$ cat src/rtl/fb_wp_pkg.sv
// Shared definitions for the framebuffer write port: register map, STATUS layout, FSM states.
package fb_wp_pkg;

  localparam logic [1:0] SEL_PTR    = 2'd0;
  localparam logic [1:0] SEL_DATA   = 2'd1;
  localparam logic [1:0] SEL_FILL   = 2'd2;
  localparam logic [1:0] SEL_STATUS = 2'd3;

  localparam int ST_EMPTY = 0;
  localparam int ST_FULL  = 1;
  localparam int ST_BUSY  = 2;
  localparam int ST_OVF   = 3;

  typedef enum logic [1:0] {
    IDLE  = 2'd0,
    DRAIN = 2'd1,
    FILL  = 2'd2
  } state_e;

  function automatic logic [15:0] status_word(input logic empty, input logic full,
                                              input logic busy, input logic ovf);
    logic [15:0] s;
    s = '0;
    s[ST_EMPTY] = empty;
    s[ST_FULL]  = full;
    s[ST_BUSY]  = busy;
    s[ST_OVF]   = ovf;
    return s;
  endfunction

endpackage

$ cat src/rtl/fb_wp_fifo.sv
// Synchronous FIFO holding {addr, data} framebuffer writes; combinational read of the head entry.
module fb_wp_fifo #(
  parameter int DEPTH = 8,
  parameter int WIDTH = 20
) (
  input  logic                       clk,
  input  logic                       rst_n,
  input  logic                       push_i,
  input  logic [WIDTH-1:0]           wdata_i,
  input  logic                       pop_i,
  output logic [WIDTH-1:0]           rdata_o,
  output logic                       full_o,
  output logic                       empty_o,
  output logic [$clog2(DEPTH):0]     count_o
);

  localparam int AW = $clog2(DEPTH);
  localparam logic [AW-1:0] PTR_ONE = AW'(1);
  localparam logic [AW:0]   CNT_ONE = (AW+1)'(1);
  localparam logic [AW:0]   CNT_MAX = (AW+1)'(DEPTH);

  logic [WIDTH-1:0] mem_q [DEPTH];
  logic [AW-1:0]    wr_ptr_q, rd_ptr_q;
  logic [AW:0]      count_q;

  assign rdata_o = mem_q[rd_ptr_q];
  assign full_o  = (count_q == CNT_MAX);
  assign empty_o = (count_q == '0);
  assign count_o = count_q;

  always_ff @(posedge clk) begin
    if (push_i) mem_q[wr_ptr_q] <= wdata_i;
  end

  always_ff @(posedge clk or negedge rst_n) begin
    if (!rst_n) begin
      wr_ptr_q <= '0;
      rd_ptr_q <= '0;
      count_q  <= '0;
    end else begin
      if (push_i) wr_ptr_q <= wr_ptr_q + PTR_ONE;
      if (pop_i)  rd_ptr_q <= rd_ptr_q + PTR_ONE;
      case ({push_i, pop_i})
        2'b10:   count_q <= count_q + CNT_ONE;
        2'b01:   count_q <= count_q - CNT_ONE;
        default: count_q <= count_q;
      endcase
    end
  end

endmodule

$ cat src/rtl/fb_write_port.sv
// CPU write port into the VGA framebuffer: buffered byte writes plus a whole-buffer fill engine.
// Define FB_WP_VBLANK_ONLY_EN to restrict framebuffer writes to the (synchronized) vblank window.
module fb_write_port
  import fb_wp_pkg::*;
#(
  parameter int FIFO_DEPTH = 8,
  parameter int ADDR_W     = 12,
  parameter int DATA_W     = 8
) (
  input  logic              clk50,
  input  logic              rst,
  input  logic [1:0]        cpu_sel,
  input  logic [15:0]       cpu_wdata,
  input  logic              cpu_we,
  input  logic              cpu_re,
  output logic [15:0]       cpu_rdata,
  output logic              cpu_ready,
  input  logic              vblank,
  output logic [ADDR_W-1:0] fb_addr,
  output logic [DATA_W-1:0] fb_data,
  output logic              fb_we
);

  localparam int EW = ADDR_W + DATA_W;
  localparam int CW = $clog2(FIFO_DEPTH) + 1;
  localparam logic [ADDR_W-1:0] A_ONE = ADDR_W'(1);

  logic [ADDR_W-1:0] ptr_q, fill_cnt_q;
  logic [DATA_W-1:0] fill_val_q;
  logic              fill_pend_q, ovf_q;
  logic [15:0]       rdata_q, rdata_d;
  state_e            state_q;
  logic [ADDR_W-1:0] fb_addr_q;
  logic [DATA_W-1:0] fb_data_q;
  logic              fb_we_q;

  logic          f_push, f_pop, f_full, f_empty;
  logic [EW-1:0] f_rdata;
  logic [CW-1:0] f_count;
  logic          go, wr_data, wr_fill, wr_stat, drop, fill_step, fill_last, busy;

`ifdef FB_WP_VBLANK_ONLY_EN
  logic vb_meta_q, vb_sync_q;
  always_ff @(posedge clk50 or negedge rst) begin
    if (!rst) begin
      vb_meta_q <= 1'b0;
      vb_sync_q <= 1'b0;
    end else begin
      vb_meta_q <= vblank;
      vb_sync_q <= vb_meta_q;
    end
  end
  assign go = vb_sync_q;
  logic unused_bits;
  assign unused_bits = ^cpu_wdata;
`else
  assign go = 1'b1;
  logic unused_bits;
  assign unused_bits = ^{cpu_wdata, vblank};
`endif

  // Ready depends only on registers so the CPU side never sees a combinational path from its own strobes.
  assign cpu_ready = !f_full && !fill_pend_q && (state_q != FILL);
  assign busy      = fill_pend_q || (state_q == FILL);

  assign wr_data = cpu_we && (cpu_sel == SEL_DATA);
  assign wr_fill = cpu_we && (cpu_sel == SEL_FILL);
  assign wr_stat = cpu_we && (cpu_sel == SEL_STATUS);
  assign drop    = (wr_data || wr_fill) && !cpu_ready;
  assign f_push  = wr_data && cpu_ready;

  // Popping straight out of IDLE keeps DATA-write latency at two cycles.
  assign f_pop     = go && !f_empty && ((state_q == IDLE) || (state_q == DRAIN));
  assign fill_step = go && ((state_q == FILL) || ((state_q == IDLE) && f_empty && fill_pend_q));
  assign fill_last = fill_step && (fill_cnt_q == '1);

  fb_wp_fifo #(
    .DEPTH (FIFO_DEPTH),
    .WIDTH (EW)
  ) u_fifo (
    .clk     (clk50),
    .rst_n   (rst),
    .push_i  (f_push),
    .wdata_i ({ptr_q, cpu_wdata[DATA_W-1:0]}),
    .pop_i   (f_pop),
    .rdata_o (f_rdata),
    .full_o  (f_full),
    .empty_o (f_empty),
    .count_o (f_count)
  );

  always_ff @(posedge clk50 or negedge rst) begin
    if (!rst) begin
      state_q     <= IDLE;
      fill_cnt_q  <= '0;
      fill_pend_q <= 1'b0;
      fb_we_q     <= 1'b0;
      fb_addr_q   <= '0;
      fb_data_q   <= '0;
    end else begin
      case (state_q)
        IDLE: begin
          if (!f_empty)         state_q <= DRAIN;
          else if (fill_pend_q) state_q <= FILL;
        end
        DRAIN:   if (f_empty)   state_q <= IDLE;
        FILL:    if (fill_last) state_q <= IDLE;
        default: state_q <= IDLE;
      endcase

      // The counter wraps back to zero after the last address, ready for the next fill.
      if (fill_step) fill_cnt_q <= fill_cnt_q + A_ONE;

      if (wr_fill && cpu_ready) fill_pend_q <= 1'b1;
      else if (fill_last)       fill_pend_q <= 1'b0;

      fb_we_q <= f_pop || fill_step;
      if (f_pop) begin
        fb_addr_q <= f_rdata[EW-1 -: ADDR_W];
        fb_data_q <= f_rdata[DATA_W-1:0];
      end else if (fill_step) begin
        fb_addr_q <= fill_cnt_q;
        fb_data_q <= fill_val_q;
      end
    end
  end

  always_comb begin
    rdata_d = rdata_q;
    if (cpu_re) begin
      case (cpu_sel)
        SEL_PTR:  rdata_d = 16'(ptr_q);
        SEL_DATA: rdata_d = 16'(f_count);
        SEL_FILL: rdata_d = 16'(fill_val_q);
        default:  rdata_d = status_word(f_empty, f_full, busy, ovf_q);
      endcase
    end
  end

  always_ff @(posedge clk50 or negedge rst) begin
    if (!rst) begin
      ptr_q      <= '0;
      fill_val_q <= '0;
      ovf_q      <= 1'b0;
      rdata_q    <= '0;
    end else begin
      rdata_q <= rdata_d;
      if (cpu_we && (cpu_sel == SEL_PTR)) ptr_q <= cpu_wdata[ADDR_W-1:0];
      else if (f_push)                    ptr_q <= ptr_q + A_ONE;
      if (wr_fill && cpu_ready) fill_val_q <= cpu_wdata[DATA_W-1:0];
      ovf_q <= drop || (ovf_q && !wr_stat);
    end
  end

  assign cpu_rdata = rdata_q;
  assign fb_addr   = fb_addr_q;
  assign fb_data   = fb_data_q;
  assign fb_we     = fb_we_q;

endmodule

$ cat config.mk
export PLATFORM = asap7
export DESIGN_NAME = fb_write_port
export DESIGN_NICKNAME = d
export VERILOG_FILES = /design/src/rtl/fb_wp_pkg.sv /design/src/rtl/fb_wp_fifo.sv /design/src/rtl/fb_write_port.sv
export SDC_FILE = /design/constraint.sdc
export NUM_CORES = 1
export LEC_CHECK = 0
export BUFFER_PORTS_ARGS = -buffer_cell BUFx2_ASAP7_75t_R
export CAP_MARGIN = 20
export CORE_MARGIN = 1
export CORE_UTILIZATION = 31
export CORNER = BC
export CTS_CLUSTER_DIAMETER = 10
export DETAILED_ROUTE_END_ITERATION = 7
export PLACE_DENSITY = 0.51
export SKIP_CTS_REPAIR_TIMING = 1
export SYNTH_ARGS = -nofsm -noshare
export SYNTH_HDL_FRONTEND = slang
export SYNTH_HIERARCHICAL = 1
export SYNTH_MINIMUM_KEEP_SIZE = 0
export SYNTH_SLANG_ARGS = --single-unit
$ cat constraint.sdc
# times in ps, capacitances in fF
create_clock -name clk50 -period 450 [get_ports clk50]
set_input_delay 90 -clock clk50 [delete_from_list [all_inputs] [get_ports clk50]]
set_output_delay 90 -clock clk50 [all_outputs]
set_load 5 [all_outputs]
Word-level counts from Yosys, hierarchy flattened
Memories as Yosys holds them, arrays and structs flattened.
Index checks and enable logic that the tools add are counted.
{"block": "classes", "add_sub_neg": 6, "n_eq_ne": 13, "n_mux": 17, "reduce_logical": 33}
{"cell": "12-bit 2-to-1 mux", "count": 4}
{"cell": "12-bit one-hot mux with 3 select lines", "count": 1}
{"cell": "12-bit by 1-bit adder with 12-bit output (second input constant)", "count": 2}
{"cell": "8-bit 2-to-1 mux", "count": 2}
{"cell": "1-bit logical AND", "count": 14}
{"cell": "12-bit equality test (second input constant)", "count": 1}
{"cell": "2-bit equality test (second input constant)", "count": 4}
{"cell": "2-bit 2-to-1 mux", "count": 4}
{"cell": "4-bit one-hot mux with 2 select lines", "count": 1}
{"cell": "2-bit nonzero test", "count": 4}
{"cell": "3-bit by 1-bit adder with 3-bit output (second input constant)", "count": 2}
{"cell": "2-bit by 1-bit equality test with 1-bit output (second input constant)", "count": 3}
{"cell": "1-bit logical OR", "count": 6}
{"cell": "2-bit != test (second input constant)", "count": 3}
{"cell": "2-bit one-hot mux with 3 select lines", "count": 1}
{"cell": "1-bit logical NOT", "count": 5}
{"cell": "4-bit by 1-bit adder with 4-bit output (second input constant)", "count": 1}
{"cell": "4-bit equality test (second input constant)", "count": 1}
{"cell": "2-bit logical NOT", "count": 2}
{"cell": "4-bit logical NOT", "count": 1}
{"cell": "1-bit 2-to-1 mux", "count": 4}
{"cell": "4-bit by 1-bit subtractor with 4-bit output (second input constant)", "count": 1}
{"cell": "3-bit != test (second input constant)", "count": 1}
{"cell": "3-bit AND reduction", "count": 1}
{"block": "word_totals", "register_bits": 83, "ram_bits": 160, "input_bits": 23, "output_inout_bits": 38, "word_cells": 83, "n_memories": 1}
{"name": "u_fifo.mem_q", "depth": 8, "width": 20, "read_ports": 1, "rd_clocked_by_memory_dff": 0, "wr": 1, "line": "fb_wp_fifo.sv:22", "text": "logic [WIDTH-1:0] mem_q [DEPTH];"}

Longest topological paths before layout
Gate-level depths: netlist of run 1.
{"block": "depth", "ltp_word": 7, "depth_mapped": 14, "depth_no_buf": 12}

By module
Netlist of run 1, hierarchy kept.
{"mod": "fb_wp_fifo", "instances": 1, "cells_each": 862, "area_per_inst_um2": 112.266, "seq_area_each_um2": 50.447}
{"mod": "fb_write_port", "instances": 1, "cells_each": 389, "area_per_inst_um2": 53.640, "seq_area_each_um2": 26.157}

Worst setup path before layout of run 1
OpenSTA, ideal clock, no wires.
{"block": "synth_timing", "path_type": "input-to-reg", "startpoint": "input port cpu_sel[1]", "endpoint": "register u_fifo.count_q[2] (netlist: u_fifo/count_o[2])", "setup_time_ps": 14.7, "arrival_ps": 294.7, "required_ps": 435.3, "setup_slack_ps": 140.6, "cell_stages": 12, "path_buffers": 2, "cell_sequence": "BUFx3 INVx2 AND3x2 NAND2x1 INVx2 BUFx3 INVx1 AND2x2 FAx1 AND3x1 AO21x1 XNOR2x2"}
{"block": "synth_between", "elab_chain_cells": 5, "elab_cells_between_ends": 7, "cone_classes": "3 x eq/ne; 1 x mux; 3 x reduce/logical"}
{"element": "from (decl)", "line": "fb_write_port.sv:12", "text": "input logic [1:0] cpu_sel,"}
{"element": "2-bit by 1-bit equality test with 1-bit output (*)", "line": "fb_write_port.sv:66", "text": "assign wr_data = cpu_we && (cpu_sel == SEL_DATA);"}
{"element": "1-bit logical AND (*)", "line": "fb_write_port.sv:66"}
{"element": "1-bit logical AND (*)", "line": "fb_write_port.sv:70", "text": "assign f_push = wr_data && cpu_ready;"}
{"element": "via f_push", "line": "fb_write_port.sv:37", "text": "logic f_push, f_pop, f_full, f_empty;"}
{"element": "2-bit by 1-bit equality test with 1-bit output or 2-bit equality test (tied branches)", "line": "fb_wp_fifo.sv:43", "text": "case ({push_i, pop_i})"}
{"element": "4-bit one-hot mux with 2 select lines or 2-bit nonzero test (tied branches)"}
{"element": "to (signal assigned)", "line": "fb_wp_fifo.sv:44", "text": "2'b10: count_q <= count_q + CNT_ONE;"}
{"element": "to (signal assigned)", "line": "fb_wp_fifo.sv:45", "text": "2'b01: count_q <= count_q - CNT_ONE;"}
{"element": "to (signal assigned)", "line": "fb_wp_fifo.sv:46", "text": "default: count_q <= count_q;"}
{"element": "to (decl)", "line": "fb_wp_fifo.sv:24", "text": "logic [AW:0] count_q;"}
The timed path passes the listed nets; every way through them passes the cells marked *.
A chain may end at the register's enable or synchronous reset.

Worst setup path in the final report of run 1
{"block": "layout_timing", "startpoint": "register u_fifo.count_q[0] (netlist: u_fifo/count_o[0])", "endpoint": "memory u_fifo.mem_q[2][2]"}
{"block": "layout_between", "elab_chain_cells": 7}
{"element": "4-bit equality test", "line": "fb_wp_fifo.sv:27", "text": "assign full_o = (count_q == CNT_MAX);"}
{"element": "via f_full", "line": "fb_write_port.sv:37"}
{"element": "1-bit logical NOT", "line": "fb_write_port.sv:63", "text": "assign cpu_ready = !f_full && !fill_pend_q && (state_q != FILL);"}
{"element": "1-bit logical AND (2 in series)", "line": "fb_write_port.sv:63"}
{"element": "1-bit logical AND", "line": "fb_write_port.sv:70"}
{"element": "1-bit 2-to-1 mux", "line": "fb_wp_fifo.sv:32", "text": "if (push_i) mem_q[wr_ptr_q] <= wdata_i;"}
{"element": "1-bit 2-to-1 mux (not written as such)", "line": "fb_wp_fifo.sv:32"}
{"element": "to (decl)", "line": "fb_wp_fifo.sv:22"}
The timed path passes the listed nets, and every way through them passes these cells.

==> impl_metrics.py, run 1 <==
metrics = {
    "die": {
        "die_y_um": 25.1,
        "die_x_um": 25.1,
        "num_rows": 85,
        "core_sq_um": 529,
        "boundaryPins": 61,
        "dieArea_sq_um": 632,
        "start_util_pct": 31.4,
    },
    "route": {
        "drt_iter0_markers": 271,
        "m2_length_um": 1630,
        "wl_per_cell_um": 2.37,
        "drc": 0,
        "dr_wl_m3_um": 1700,
        "via_count": 10620,
        "m4_length_um": 193,
        "wl_um": 3610,
        "drt-pass1-iter-count": 4,
        "via_per_inst": 6.99,
        "ant_nets": 0,
    },
    "clock_network": {
        "cts_root_buffer": "BUFx8",
        "htreeDepth": 1,
        "clkSinkCount": 239,
        "cts_buffer_depth": 3,
        "clk_latency_ps": 68,
        "cts_buffers": 16,
        "clk_pin_slew_worst_paths_ps": 14,
        "cts_tree": "done",
    },
    "sta": {
        "slew_headroom_pct": 32.4,
        "fin_skew_ps": 8.01,
        "rsz0062_at_grt": "no",
        "fin_crit_ps": 335,
        "fin_setup_tns_ps": 0,
        "min_period_over_period_pct": 74.5,
        "finalHoldViolations": 0,
        "clock.fmax_mhz": 2980,
        "setup_viol": 0,
        "slew_violations": 0,
        "worst_slew_pin_slew_ps": 216,
    },
    "layout": {
        "stdcell_area_sq_um": 180,
        "nFillCells": 2527,
        "final_common_cell": "AO21x1",
        "area_growth_pct": 8.23,
        "final_cells": 1520,
        "final_cell_mix": "AO21x1 (194), INVx1 (166), DFFHQNx1 (160), NOR2x1 (157), NAND2x1 (136)",
        "n_antenna_cell": 0,
        "fin_nets": 1365,
        "drive_gt1_share_pct": 21.8,
    },
    "grt": {
        "grt.total_usage_pct": 6.71,
        "grt_overflow_total": 0,
        "grt_max_degree": 58,
        "grt_pass1_vias": 9368,
        "grt_pass1_wl_um": 5360,
    },
    "setup_path": {
        "r2r-start": "u_fifo/count_o[0]",
        "cp_slowest_cell": "DFFASRHQNx1",
        "required_ps": 505,
        "cp_common_cell": "INVx1",
        "critical_path_class": "reg2reg",
        "r2r_end": "u_fifo/mem_q[2][2]",
        "cp-start-kind": "flop",
        "cp_cell_sequence": "AND3x1 -> AND2x2 -> INVx1 -> OA211x2 -> NAND2x1 -> INVx2 -> INVx1 -> OR4x1 -> BUFx3 -> OA21x2",
        "crit_fanout": 40,
        "cp_data_arrival_time_ps": 391,
        "slowest_delay_ps": 52,
        "regToRegSetupSlack_ps": 115,
        "r2r_cells": 10,
        "crit_path_end_kind": "flop",
    },
    "synthesis": {
        "yosysWarnings": 33,
        "syn-cell-area_sq_um": 166,
        "yosysUniqueCellTypes": 44,
        "syn_area_per_cell_sq_um": 0.133,
        "ys_seq_area_share_pct": 46.2,
        "syn_inst": 1251,
        "synth-seq-cells": 239,
    },
    "placement": {
        "place_area_sq_um": 172,
        "port_buffers": 51,
        "place_hpwl_um": 2340,
        "globalplace.congestion": 0.547,
        "placed_cells": 1493,
    },
    "pwr": {
        "cellPowerDensity_nw_per_um2": 22000,
        "vdd_drop_max_mv": 4.16,
        "leakage_uw": 0.102,
    },
    "outcome": {
        "status": "finished, final reports clean",
    },
    "worst_hold_path": {
        "hold_end": "cpu_rdata[7]",
        "whs_path_depth": 1,
        "hp-class": "reg2reg",
        "hp-start": "cpu_rdata[7]",
    },
    "job": {
        "drv_cap": 0,
    },
}
==> state kept, by name, summed over array words and instances, names as in the netlist <==
name             cells
fill_cnt_q          12
state_q              2
ovf_q                1
fill_val_q           8
u_fifo/mem_q       160
u_fifo/wr_ptr_q      3
u_fifo/count_o       4
fb_addr             12
fill_pend_q          1
cpu_rdata           12
fb_we                1
ptr_q               12
u_fifo/rd_ptr_q      3
fb_data              8
==> layout make-up <==
class / instances / area (sq um) / area share [%]
Clock buffer: 21 / 5.77 / 3.22
Clock inverter: 6 / 1.30 / 0.723
Inverter: 171 / 7.57 / 4.21
Multi-Input combinational cell: 755 / 73.3 / 40.8
Sequential cell: 239 / 76.6 / 42.7
Tap cell: 170 / 4.96 / 2.76
Tie cell: 83 / 3.63 / 2.02
Timing Repair Buffer: 75 / 6.40 / 3.56
==> kinds of logic (layout without fill, tap and decap cells) <==
family / count (synthesis) / in the layout / share of synthesized area (%)
buf+inv: 254 / 273 / 9.55
xor+xnor: 20 / 20 / 1.96
compound gates: 353 / 353 / 21.4
fa+ha+maj: 1 / 1 / 0.123
simple gates: 381 / 381 / 20.7
flops: 239 / 239 / 46.2
other cells: 3 / 83 / 0.0791
==> power by group <==
part | switching (uW) | total [uW] | internal, uW
registers | 305 | 1690 | 1390
clock network | 321 | 693 | 372
logic | 750 | 1570 | 822
==> worst max-delay path: cells and delay by family, from the launching register on <==
kind / cells / cell delay, ps
compound gates: 2 / 66
simple gates: 4 / 83
buf+inv: 4 / 102
flops: 1 / 52
==> through the flow <==
stage	power [uW]	setup WS [ps]	hold WS, ps	utilization [%]
6_report	3960	115	39.3	33.9
5_1_grt	4090	105	39.9	33.9
4_1_cts	3980	121	39.5	33.9
3_5_place_dp	3290	100	39.3	32.6
3_3_place_gp	3290	101	38.7	32.6
2_1_floorplan	3110	141	37.3	-
==> synth_stat cells (all sizes together) <==
cell type	n	area share (%)
AND2	15	0.86
AND3	15	0.80
AND4	9	0.59
AND5	1	0.070
AO21	194	10
AO221	1	0.088
AO222	1	0.11
AO32	8	0.56
AOI21	1	0.070
BUF	83	5.0
DFFASRHQN	79	18
DFFHQN	160	28
FA	1	0.12
INV	171	4.6
NAND2	136	7.2
NOR2	158	8.4
NOR3	1	0.097
OA21	32	2.0
OA211	104	7.3
OA222	4	0.42
OAI21	4	0.28
OAI22	4	0.35
OR2	3	0.16
OR3	14	0.77
OR4	26	1.6
OR5	3	0.21
TIEHI	2	0.053
TIELO	1	0.026
XNOR2	19	1.9
XOR2	1	0.097
==> per-layer routing <==
metal  track usage [%]  share of wire [%]  up-vias
M7                   0                  0        -
M6                   0                  0        0
M5                1.42                2.3        0
M4                1.25                5.4       66
M3                13.3                 47      385
M2                16.7                 45     5969
M1                   -                  -     4200
==> worst max path at each step <==
stage / slack (ps) / from / to
detailed placement: 100 / cpu_sel[1] / u_fifo/mem_q[2][0]
finish: 115 / u_fifo/count_o[0] / u_fifo/mem_q[2][2]
global placement: 101 / cpu_sel[1] / u_fifo/mem_q[2][2]
global route: 105 / u_fifo/count_o[2] / u_fifo/mem_q[2][3]
floorplan: 141 / cpu_sel[1] / u_fifo/count_o[2]
CTS: 121 / u_fifo/count_o[2] / u_fifo/mem_q[2][0]
Note: power is estimated with default switching activity, not from simulation.
==> inputs of run 2 (changes only) <==
PLACE_DENSITY = 0.53   (was 0.51)
clock period = 300 ps   (was 450 ps; I/O delays follow)
==> impl_metrics.py, run 2 (synthesized netlist as in run 1, its figures left out) <==
metrics = {
    "job": {
        "drv_cap": 0,
    },
    "layout": {
        "fin_nets": 1377,
        "nFillCells": 2507,
        "final_cell_mix": "AO21x1 (194), INVx1 (166), DFFHQNx1 (160), NOR2x1 (157), NAND2x1 (136)",
        "final_common_cell": "AO21x1",
        "stdcell_area_sq_um": 181,
        "largest-register": "u_fifo/mem_q",
        "area_growth_pct": 9.11,
        "drive_gt1_share_pct": 22.5,
        "n_antenna_cell": 0,
        "largest_reg_flops": 160,
    },
    "setup_path": {
        "r2r-start": "u_fifo/count_o[2]",
        "cp_top_family": "buffers and inverters",
        "slowest_delay_ps": 43,
        "crit_fanout": 7,
        "crit_path_end_kind": "output port",
        "cp_cell_sequence": "AND3x1 -> AND2x2 -> INVx1 -> OA211x2 -> BUFx3 -> BUFx2",
        "cp_data_arrival_time_ps": 230,
        "required_ps": 240,
        "r2r_end": "u_fifo/mem_q[2][10]",
        "cp.depth": 6,
        "cp.buffers_inverters": 3,
        "cp_slowest_cell": "DFFASRHQNx1",
        "r2r_cells": 11,
        "regToRegSetupSlack_ps": 21,
        "critical_path_class": "reg2out",
        "cp-start-kind": "flop",
    },
    "die": {
        "die_y_um": 25.1,
        "boundaryPins": 61,
        "die_x_um": 25.1,
        "core_sq_um": 529,
        "start_util_pct": 31.4,
        "dieArea_sq_um": 632,
        "num_rows": 85,
    },
    "route": {
        "wl_per_cell_um": 2.30,
        "via_per_inst": 6.93,
        "wl_um": 3530,
        "via_count": 10624,
        "drt_iter0_markers": 277,
        "drc": 0,
        "ant_nets": 0,
        "drt-pass1-iter-count": 4,
    },
    "pwr": {
        "p_clk_share_pct": 17.3,
        "swShare_pct": 34.9,
        "cellPowerDensity_nw_per_um2": 32900,
        "leakage_uw": 0.104,
        "comb_power_share_pct": 40.6,
        "intPower_uw": 3880,
        "power.total_uw": 5960,
        "power_switching_uw": 2080,
        "vdd_drop_max_mv": 12.3,
        "seqPwrFrac_pct": 42.1,
    },
    "sta": {
        "worst_slew_pin_slew_ps": 151,
        "slew_headroom_pct": 52.7,
        "clock.fmax_mhz": 3450,
        "finalHoldViolations": 0,
        "fin_crit_ps": 290,
        "fin_skew_ps": 7.59,
        "rsz0062_at_grt": "no",
        "slew_violations": 0,
        "setup_viol": 0,
        "fin_setup_tns_ps": 0,
        "min_period_over_period_pct": 96.6,
    },
    "clock_network": {
        "cts_root_buffer": "BUFx8",
        "cts_tree": "done",
        "htreeDepth": 1,
        "clkSinkCount": 239,
        "clk_latency_ps": 67,
        "clk_pin_slew_worst_paths_ps": 14,
        "cts_buffer_depth": 3,
        "cts_buffers": 16,
    },
    "grt": {
        "grt_max_degree": 105,
        "grt_pass1_wl_um": 5320,
        "grt_pass1_vias": 9426,
        "grt.total_usage_pct": 6.60,
        "grt_overflow_total": 0,
    },
    "worst_hold_path": {
        "hp-class": "in2reg",
        "hp-start": "cpu_re",
        "whs_path_depth": 2,
        "hold_end": "cpu_rdata[5]",
    },
    "outcome": {
        "status": "finished, final reports clean",
    },
    "placement": {
        "place_area_sq_um": 174,
        "globalplace.congestion": 0.542,
        "port_buffers": 51,
        "place_hpwl_um": 2310,
    },
}
-- run 2: cell types whose count changed in the layout (fill, tap and decap cells not counted), sizes merged --
cell and change:
INV +3, BUF +10
-- run 2: worst max path at each step --
stage	start	end	slack, ps
2_1_floorplan	u_fifo/count_o[0]	u_fifo/count_o[2]	0.6
3_3_place_gp	cpu_sel[1]	u_fifo/mem_q[2][4]	14
3_5_place_dp	cpu_sel[1]	u_fifo/mem_q[2][5]	14
4_1_cts	u_fifo/count_o[0]	cpu_ready	7
5_1_grt	u_fifo/count_o[0]	cpu_ready	2
6_report	u_fifo/count_o[1]	cpu_ready	10
-- run 2: layout make-up --
cell class | count | area [sq um] | share of cell area, %
clock buffer | 19 | 5.48 | 3.03
clock inverter | 9 | 1.62 | 0.894
inverter | 171 | 7.57 | 4.18
multi-input combinational | 755 | 73.3 | 40.5
sequential | 239 | 76.6 | 42.3
tap | 170 | 4.96 | 2.74
tie | 83 | 3.63 | 2.01
timing repair buffer | 87 | 7.84 | 4.33
-- run 2: metrics by stage --
stage	setup slack [ps]	instances	utilization [%]	hold slack [ps]
final	10.2	1533	34.2	14.6
after global routing	2.42	1533	34.2	4.65
after CTS	6.99	1532	34.2	10.1
after detailed placement	13.5	1504	32.9	38.7
after global placement	13.6	1504	32.9	38.5
after floorplan	0.601	1331	-	37.3
-- run 2: power by group through the flow --
stage / logic, uW / registers (uW) / clock network, uW
after floorplan: 2160 / 2500 / 0
after global placement: 2410 / 2550 / 0
after detailed placement: 2420 / 2550 / 0
after CTS: 2430 / 2510 / 1050
after global routing: 2540 / 2540 / 1080
final: 2420 / 2510 / 1030
-- run 2: layer usage --
layer | vias up | GRT usage, % | routed length (um) | part of all wire [%]
M7 | - | 0 | 0 | 0
M3 | 326 | 13.2 | 1670 | 47
M6 | 0 | 0 | 0 | 0
M2 | 6014 | 16.3 | 1580 | 45
M1 | 4225 | - | - | -
M5 | 2 | 1.37 | 87 | 2.5
M4 | 57 | 1.17 | 188 | 5.3
==> inputs of run 3 (changes only) <==
BUFFER_PORTS_ARGS = -buffer_cell BUFx3_ASAP7_75t_R   (was -buffer_cell BUFx2_ASAP7_75t_R)
CORE_ASPECT_RATIO = 2   (was default)
GPL_ROUTABILITY_DRIVEN = 0   (was default)
==> impl_metrics.py, run 3 (synthesized netlist as in run 1, its figures left out) <==
metrics = {
    "grt": {
        "grt.total_usage_pct": 6.95,
        "grt_max_degree": 63,
        "grt_pass1_vias": 9850,
        "grt_overflow_total": 0,
        "grt_pass1_wl_um": 5570,
    },
    "route": {
        "drt_iter0_markers": 235,
        "wl_um": 3720,
        "wl_per_cell_um": 2.32,
        "via_count": 10632,
        "drc": 0,
        "ant_nets": 0,
        "via_per_inst": 6.65,
        "drt-pass1-iter-count": 4,
    },
    "die": {
        "die_x_um": 18.4,
        "boundaryPins": 61,
        "die_y_um": 34.7,
        "core_sq_um": 528,
        "start_util_pct": 31.4,
        "dieArea_sq_um": 637,
        "num_rows": 120,
    },
    "layout": {
        "seq_area_sq_um": 76.6,
        "nFillCells": 2484,
        "final_util_pct": 34.5,
        "largest-register": "u_fifo/mem_q",
        "drive_gt1_share_pct": 22.4,
        "final_cell_mix": "AO21x1 (194), INVx1 (166), DFFHQNx1 (160), NOR2x1 (157), NAND2x1 (136)",
        "largest_reg_flops": 160,
        "n_antenna_cell": 0,
        "area_growth_pct": 10.0,
        "multi_input_area_sq_um": 73.3,
        "fin_nets": 1378,
        "final_common_cell": "AO21x1",
        "stdcell_area_sq_um": 182,
    },
    "setup_path": {
        "required_ps": 240,
        "crit_fanout": 7,
        "regToRegSetupSlack_ps": 31,
        "r2r_cells": 11,
        "r2r_end": "u_fifo/mem_q[4][2]",
        "critical_path_class": "reg2out",
        "crit_path_end_kind": "output port",
        "cp-start-kind": "flop",
        "cp_data_arrival_time_ps": 223,
        "r2r-start": "u_fifo/count_o[1]",
    },
    "pwr": {
        "cellPowerDensity_nw_per_um2": 31800,
        "vdd_drop_max_mv": 11.9,
        "leakage_uw": 0.104,
        "power.total_uw": 5810,
    },
    "job": {
        "drv_cap": 0,
    },
    "sta": {
        "worst_slew_pin_slew_ps": 161,
        "fin_crit_ps": 283,
        "rsz0062_at_grt": "no",
        "fin_setup_tns_ps": 0,
        "fin_skew_ps": 5.85,
        "setup_ws_ps": 16.5,
        "setup_viol": 0,
        "min_period_over_period_pct": 94.5,
        "slew_headroom_pct": 49.7,
        "finalHoldViolations": 0,
        "clock.fmax_mhz": 3530,
        "slew_violations": 0,
    },
    "clock_network": {
        "clkSinkCount": 239,
        "clk_pin_slew_worst_paths_ps": 16,
        "cts_tree": "done",
        "htreeDepth": 1,
        "clk_latency_ps": 63,
        "cts_buffer_depth": 3,
        "cts_buffers": 13,
        "cts_root_buffer": "BUFx8",
    },
    "outcome": {
        "status": "finished, final reports clean",
    },
    "worst_hold_path": {
        "hp-class": "in2async",
    },
    "placement": {
        "place_hpwl_um": 2640,
        "port_buffers": 51,
        "place_area_sq_um": 177,
        "post-place-ws_ps": 25.6,
    },
}
## run 3: worst max path at each step
stage | endpoint | slack (ps) | start
finish | cpu_ready | 17 | u_fifo/count_o[1]
floorplan | u_fifo/count_o[2] | 0.6 | u_fifo/count_o[0]
global route | cpu_ready | 9 | u_fifo/count_o[1]
detailed placement | u_fifo/mem_q[2][10] | 26 | cpu_sel[1]
CTS | cpu_ready | 12 | u_fifo/count_o[1]
global placement | u_fifo/mem_q[2][3] | 26 | cpu_sel[1]
## run 3: metrics by stage
step	hold WS (ps)	std cells
after floorplan	37.3	1331
after global placement	38.7	1578
after detailed placement	38.9	1578
after CTS	-2.63	1599
after global routing	4.56	1600
final	7.54	1600
## run 3: final cells by class
class,instances,share of cell area (%)
well taps,240,3.83
tie cells,83,1.99
multi-input cells,755,40.2
clock buffers,19,2.53
repair buffers,91,4.96
inverters,171,4.15
flip-flops and latches,239,42.0
clock inverters,2,0.383
## run 3: report_power, final
group	switching [uW]	total (uW)	internal (uW)
clock network	431	864	433
logic	1140	2420	1280
registers	443	2520	2080
## run 3: worst max-delay path: stages, from the launching register on
cell	delay, ps
DFFASRHQNx1	44
AND3x1	25
AND2x2	18
INVx1	5
OA211x2	28
BUFx3	20
BUFx3	19
## run 3: layer usage
| metal | track usage [%] | routed length [um] | up-vias |
|---|---|---|---|
| M2 | 13.6 | 1340 | 6024 |
| M3 | 17.2 | 2160 | 329 |
| M1 | - | - | 4223 |
| M4 | 0.601 | 126 | 56 |
| M7 | 0 | 0 | - |
| M6 | 0 | 0 | 0 |
| M5 | 1.64 | 95 | 0 |
